File: config.mk
export PLATFORM = asap7
export DESIGN_NAME = instr_fetch_queue
export DESIGN_NICKNAME = d
export VERILOG_FILES = /design/src/rtl/instr_fetch_queue.sv
export SDC_FILE = /design/constraint.sdc
export NUM_CORES = 1
export LEC_CHECK = 0
export BUFFER_PORTS_ARGS = -buffer_cell BUFx2_ASAP7_75t_R
export CAP_MARGIN = 20
export CORE_MARGIN = 3
export CORE_UTILIZATION = 54
export CORNER = BC
export CTS_CLUSTER_SIZE = 40
export DETAILED_ROUTE_END_ITERATION = 7
export PLACE_DENSITY = 0.78
export SETUP_SLACK_MARGIN = 2.0
export SYNTH_ARGS = -nofsm -noshare
export SYNTH_HDL_FRONTEND = slang
export SYNTH_SLANG_ARGS = --single-unit
File: constraint.sdc
# times in ps, capacitances in fF
create_clock -name clk -period 200 [get_ports clk]
set_input_delay 40 -clock clk [delete_from_list [all_inputs] [get_ports clk]]
set_output_delay 40 -clock clk [all_outputs]
set_load 0.5 [all_outputs]
File: src/rtl/instr_fetch_queue.sv
// Purpose: fetch stage that owns the PC, issues sequential reads and buffers {instr, pc} for decode (optional IFQ_PERF_CNT_EN bubble counter).
// Latency: request in cycle N reaches out_valid in cycle N+2 on an empty queue; one word per cycle steady state.
// Backpressure: requests are issued only while queued plus in-flight words fit in DEPTH; out_ready=0 stalls fetch.
module instr_fetch_queue #(
    parameter int AWIDTH = 6,
    parameter int DWIDTH = 32,
    parameter int DEPTH  = 4
) (
    input  logic              clk,
    input  logic              rst_n,
    output logic              mem_req,
    output logic [AWIDTH-1:0] mem_addr,
    input  logic [DWIDTH-1:0] mem_rdata,
    input  logic              halt,
    input  logic              redirect_valid,
    input  logic [AWIDTH-1:0] redirect_addr,
    output logic              out_valid,
    input  logic              out_ready,
    output logic [DWIDTH-1:0] out_instr,
    output logic [AWIDTH-1:0] out_pc
`ifdef IFQ_PERF_CNT_EN
    ,
    output logic [15:0]       perf_bubble_cnt
`endif
);

    localparam int PW = $clog2(DEPTH);
    localparam int CW = PW + 1;

    logic [AWIDTH-1:0] r_pc;
    logic [CW-1:0]     r_count;
    logic [PW-1:0]     r_rd_ptr;
    logic [PW-1:0]     r_wr_ptr;
    logic              r_inflight;
    logic [AWIDTH-1:0] r_inflight_pc;
    logic [DWIDTH-1:0] r_instr [DEPTH];
    logic [AWIDTH-1:0] r_epc   [DEPTH];

    logic [CW:0]       w_used;
    logic              w_push;
    logic              w_pop;

    // In-flight read holds a slot so the FIFO can never overflow.
    assign w_used   = {1'b0, r_count} + {{CW{1'b0}}, r_inflight};
    assign mem_req  = rst_n & ~halt & ~redirect_valid & (w_used < (CW+1)'(DEPTH));
    assign mem_addr = r_pc;

    assign out_valid = (r_count != '0);
    assign out_instr = out_valid ? r_instr[r_rd_ptr] : '0;
    assign out_pc    = out_valid ? r_epc[r_rd_ptr]   : '0;

    assign w_push = r_inflight & ~redirect_valid;
    assign w_pop  = out_valid & out_ready & ~redirect_valid;

    always_ff @(posedge clk or negedge rst_n) begin
        if (!rst_n) begin
            r_pc          <= '0;
            r_count       <= '0;
            r_rd_ptr      <= '0;
            r_wr_ptr      <= '0;
            r_inflight    <= 1'b0;
            r_inflight_pc <= '0;
        end else if (redirect_valid) begin
            r_pc       <= redirect_addr;
            r_count    <= '0;
            r_rd_ptr   <= '0;
            r_wr_ptr   <= '0;
            r_inflight <= 1'b0;
        end else begin
            r_inflight <= mem_req;
            if (mem_req) begin
                r_pc          <= r_pc + 1'b1;
                r_inflight_pc <= r_pc;
            end
            if (w_push) r_wr_ptr <= r_wr_ptr + 1'b1;
            if (w_pop)  r_rd_ptr <= r_rd_ptr + 1'b1;
            if (w_push && !w_pop)      r_count <= r_count + 1'b1;
            else if (!w_push && w_pop) r_count <= r_count - 1'b1;
        end
    end

    // Storage needs no reset: outputs are masked while the queue is empty.
    always_ff @(posedge clk) begin
        if (w_push) begin
            r_instr[r_wr_ptr] <= mem_rdata;
            r_epc[r_wr_ptr]   <= r_inflight_pc;
        end
    end

`ifdef IFQ_PERF_CNT_EN
    logic [15:0] r_bubble_cnt;

    always_ff @(posedge clk or negedge rst_n) begin
        if (!rst_n) begin
            r_bubble_cnt <= '0;
        end else if (redirect_valid) begin
            r_bubble_cnt <= '0;
        end else if (!out_valid && (r_bubble_cnt != 16'hFFFF)) begin
            r_bubble_cnt <= r_bubble_cnt + 16'd1;
        end
    end

    assign perf_bubble_cnt = r_bubble_cnt;
`endif

endmodule

==> flow_summary.json <==
{
  "status": "finished, violations left",
  "failed_checks": "setup timing",
  "startpoint_type": "register",
  "cts_root_buf": "BUFx4",
  "grt_max_degree": 33,
  "ff2ff_setup_slack_ps": -24,
  "port-buffer-count": 88,
  "ys.warnings.count": 1,
  "numCtsBuffers": 17,
  "ant_nets": 0,
  "cts_buffer_depth": 2,
  "crit_start": "r_rd_ptr[0]",
  "hpwl_mm": 1.56,
  "wl_per_cell_um": 2.02,
  "coreArea_um2": 209,
  "m4_length_um": 258,
  "synth_top_flop_cell": "DFFHQNx1",
  "synth_cell_types": 33,
  "synthArstFlopShare": 0.116,
  "setup_viol": 42,
  "p_per_area_nw_per_um2": 38100,
  "peakVddDrop_uv": 10700,
  "nNetsFinal": 1117,
  "ios": 89,
  "route.vias.total": 8262,
  "m2Wirelength_um": 941,
  "die_w_um": 20.7,
  "synth_area_leaders": "DFFHQNx1, AO21x1, NAND2x1",
  "ys_seq_area_frac": 0.448,
  "routabilityCongestion": 0.524,
  "criticalPathCategory": "register to output port",
  "first_iter_violations": 263,
  "cp_max_fo": 20,
  "htree_levels": 4,
  "finalWorstSetupSlack_ps": -61.3,
  "slew_viol_final": 0,
  "synth_top_cell_by_area": "DFFHQNx1",
  "stdcell_area_um2": 140,
  "synth_area_um2": 116,
  "fmax_mhz": 3830,
  "initial_core_util": 0.556,
  "synthTopCellsByCount": "DFFHQNx1, AO21x1, NAND2x1",
  "finClkSkew_ps": 5.58,
  "crit_end": "out_instr[23]",
  "synth_top_area_share": 0.382,
  "overflow": 0,
  "dp_slack_ps": 0.905,
  "antenna_cells": 0,
  "die_y_um": 20.7,
  "min_period_ps": 261,
  "grt_pass1_wl_mm": 3.67,
  "grt_use_total": 0.0659,
  "hp-class": "input port to register",
  "fin_tns_setup_ps": -2310,
  "crit_required_ps": 160,
  "rows": 53,
  "min_period_over_period": 1.31,
  "cp-end-kind": "output port",
  "drc": 0,
  "wirelength_mm": 2.41,
  "drive_gt1_frac": 0.426,
  "cts_tree": "built",
  "wl_m3_mm": 1.13,
  "slew_headroom": 0.797,
  "rsz0062_at_grt": "yes",
  "max_slew.worst_pin.slew_ps": 64.8,
  "leakagePower_nw": 97.7,
  "first_global_vias": 7360,
  "rr_worst_depth": 9,
  "yosys_register_bits": 172,
  "insertion_delay_ps": 64,
  "clk_pin_slew_ps": 14,
  "yosys.cell_count.top_type": "DFFHQNx1",
  "routed_via_density": 6.93,
  "r2r_start": "r_count[1]",
  "die_area_um2": 427,
  "avgSynthCellArea_um2": 0.128,
  "fillers": 1060,
  "clock_sinks": 172,
  "worstPathArrival_ps": 221,
  "firstDrtPassIters": 4,
  "cap_violations": 0,
  "syn_inst": 906,
  "timing.rr.end": "r_count[1]",
  "areaGrowthSynthToFinish_pct": 20.5,
  "placed_area_um2": 127,
  "hold_viol": 0
}
==> through the flow <==
step,power (mW),std cells,hold slack (ps),util
2_1_floorplan,3.29,925,23.1,-
3_3_place_gp,3.75,1103,37.3,0.607
3_5_place_dp,3.76,1103,37.8,0.607
4_1_cts,5.24,1182,2.90,0.659
5_1_grt,5.49,1192,0.0552,0.670
6_report,5.33,1192,2.78,0.670
==> critical path: stages (launching register included) <==
cell and delay (ps):
DFFASRHQNx1 48, BUFx6f 21, BUFx12f 19, NAND2x1 7
OA211x2 25, OA21x2 17, BUFx2 13
==> where the power goes <==
part | switching [mW] | leakage (nW) | internal (mW)
sequential | 0.182 | 25.3 | 1.69
combinational | 0.840 | 66.3 | 1.26
clock | 0.501 | 6.03 | 0.854
==> cell usage in the layout (no fill, tap or decap), types with 3 or more instances in the layout <==
| cell type | count |
|---|---|
| AND2x2 | 71 |
| AND3x1 | 6 |
| AO21x1 | 136 |
| AO32x1 | 3 |
| AOI21x1 | 6 |
| BUFx10 | 17 |
| BUFx12f | 7 |
| BUFx2 | 109 |
| BUFx24 | 4 |
| BUFx3 | 53 |
| BUFx4f | 7 |
| BUFx6f | 22 |
| DFFASRHQNx1 | 20 |
| DFFHQNx1 | 152 |
| INVx1 | 96 |
| INVx3 | 3 |
| NAND2x1 | 100 |
| NAND2x2 | 3 |
| NOR2x1 | 66 |
| OA211x2 | 77 |
| OA21x2 | 66 |
| OR2x2 | 6 |
| OR3x1 | 6 |
| OR4x1 | 4 |
| TIEHIx1 | 20 |
==> layout make-up <==
cell class | count | area (um^2) | area share
Tie cell | 20 | 0.875 | 0.00626
Clock inverter | 5 | 0.394 | 0.00282
Clock buffer | 27 | 5.96 | 0.0427
Tap cell | 106 | 3.09 | 0.0221
Multi-Input combinational cell | 570 | 55.0 | 0.394
Inverter | 97 | 4.26 | 0.0305
Sequential cell | 172 | 51.9 | 0.371
Timing Repair Buffer | 195 | 18.3 | 0.131
==> registers in the layout (all words and copies together), names as in the netlist <==
register,count
mem_addr,6
r_wr_ptr,2
r_instr,128
r_inflight_pc,6
r_count,3
r_epc,24
r_rd_ptr,2
r_inflight,1
==> metal layers <==
metal  global-route usage  share of wire  vias up
M7                      0              0        -
M6                      0              0        0
M3                  0.127           0.47      429
M2                  0.149           0.39     4466
M5                 0.0176          0.034        0
M1                      -              -     3286
M4                 0.0263           0.11       81
==> how the worst min path moves through the flow <==
| stage | start | cells after the start | slack, ps | to |
|---|---|---|---|---|
| floorplan | rst_n | 0 | 23 | mem_addr[0] |
| global placement | r_epc[0][1] | 1 | 37 | r_epc[0][1] |
| detailed placement | r_epc[2][5] | 1 | 38 | r_epc[2][5] |
| CTS | redirect_addr[1] | 3 | 3 | mem_addr[1] |
| global route | redirect_addr[1] | 3 | 0.06 | mem_addr[1] |
| finish | redirect_addr[1] | 3 | 3 | mem_addr[1] |
==> kinds of logic (layout without fill, tap and decap cells) <==
group,count (synthesis),count (layout),synth area share
AO/OA/AOI/OAI,293,293,0.253
XOR/XNOR,5,5,0.00704
adder cells (fa/ha/maj),1,1,0.00176
buffers and inverters,163,324,0.0812
flip-flops,172,172,0.448
other,1,20,0.000377
AND/OR/NAND/NOR,271,271,0.209
==> repair_timing <==
action	CTS	global route
pin swaps	8	9
endpoints found under the setup margin	41	47
gates cloned	2	5
hold buffers	40	0
resized for setup	26	36
endpoints found under the hold margin	123	0
setup buffers	5	6
Power figures use the tool's default switching activity.
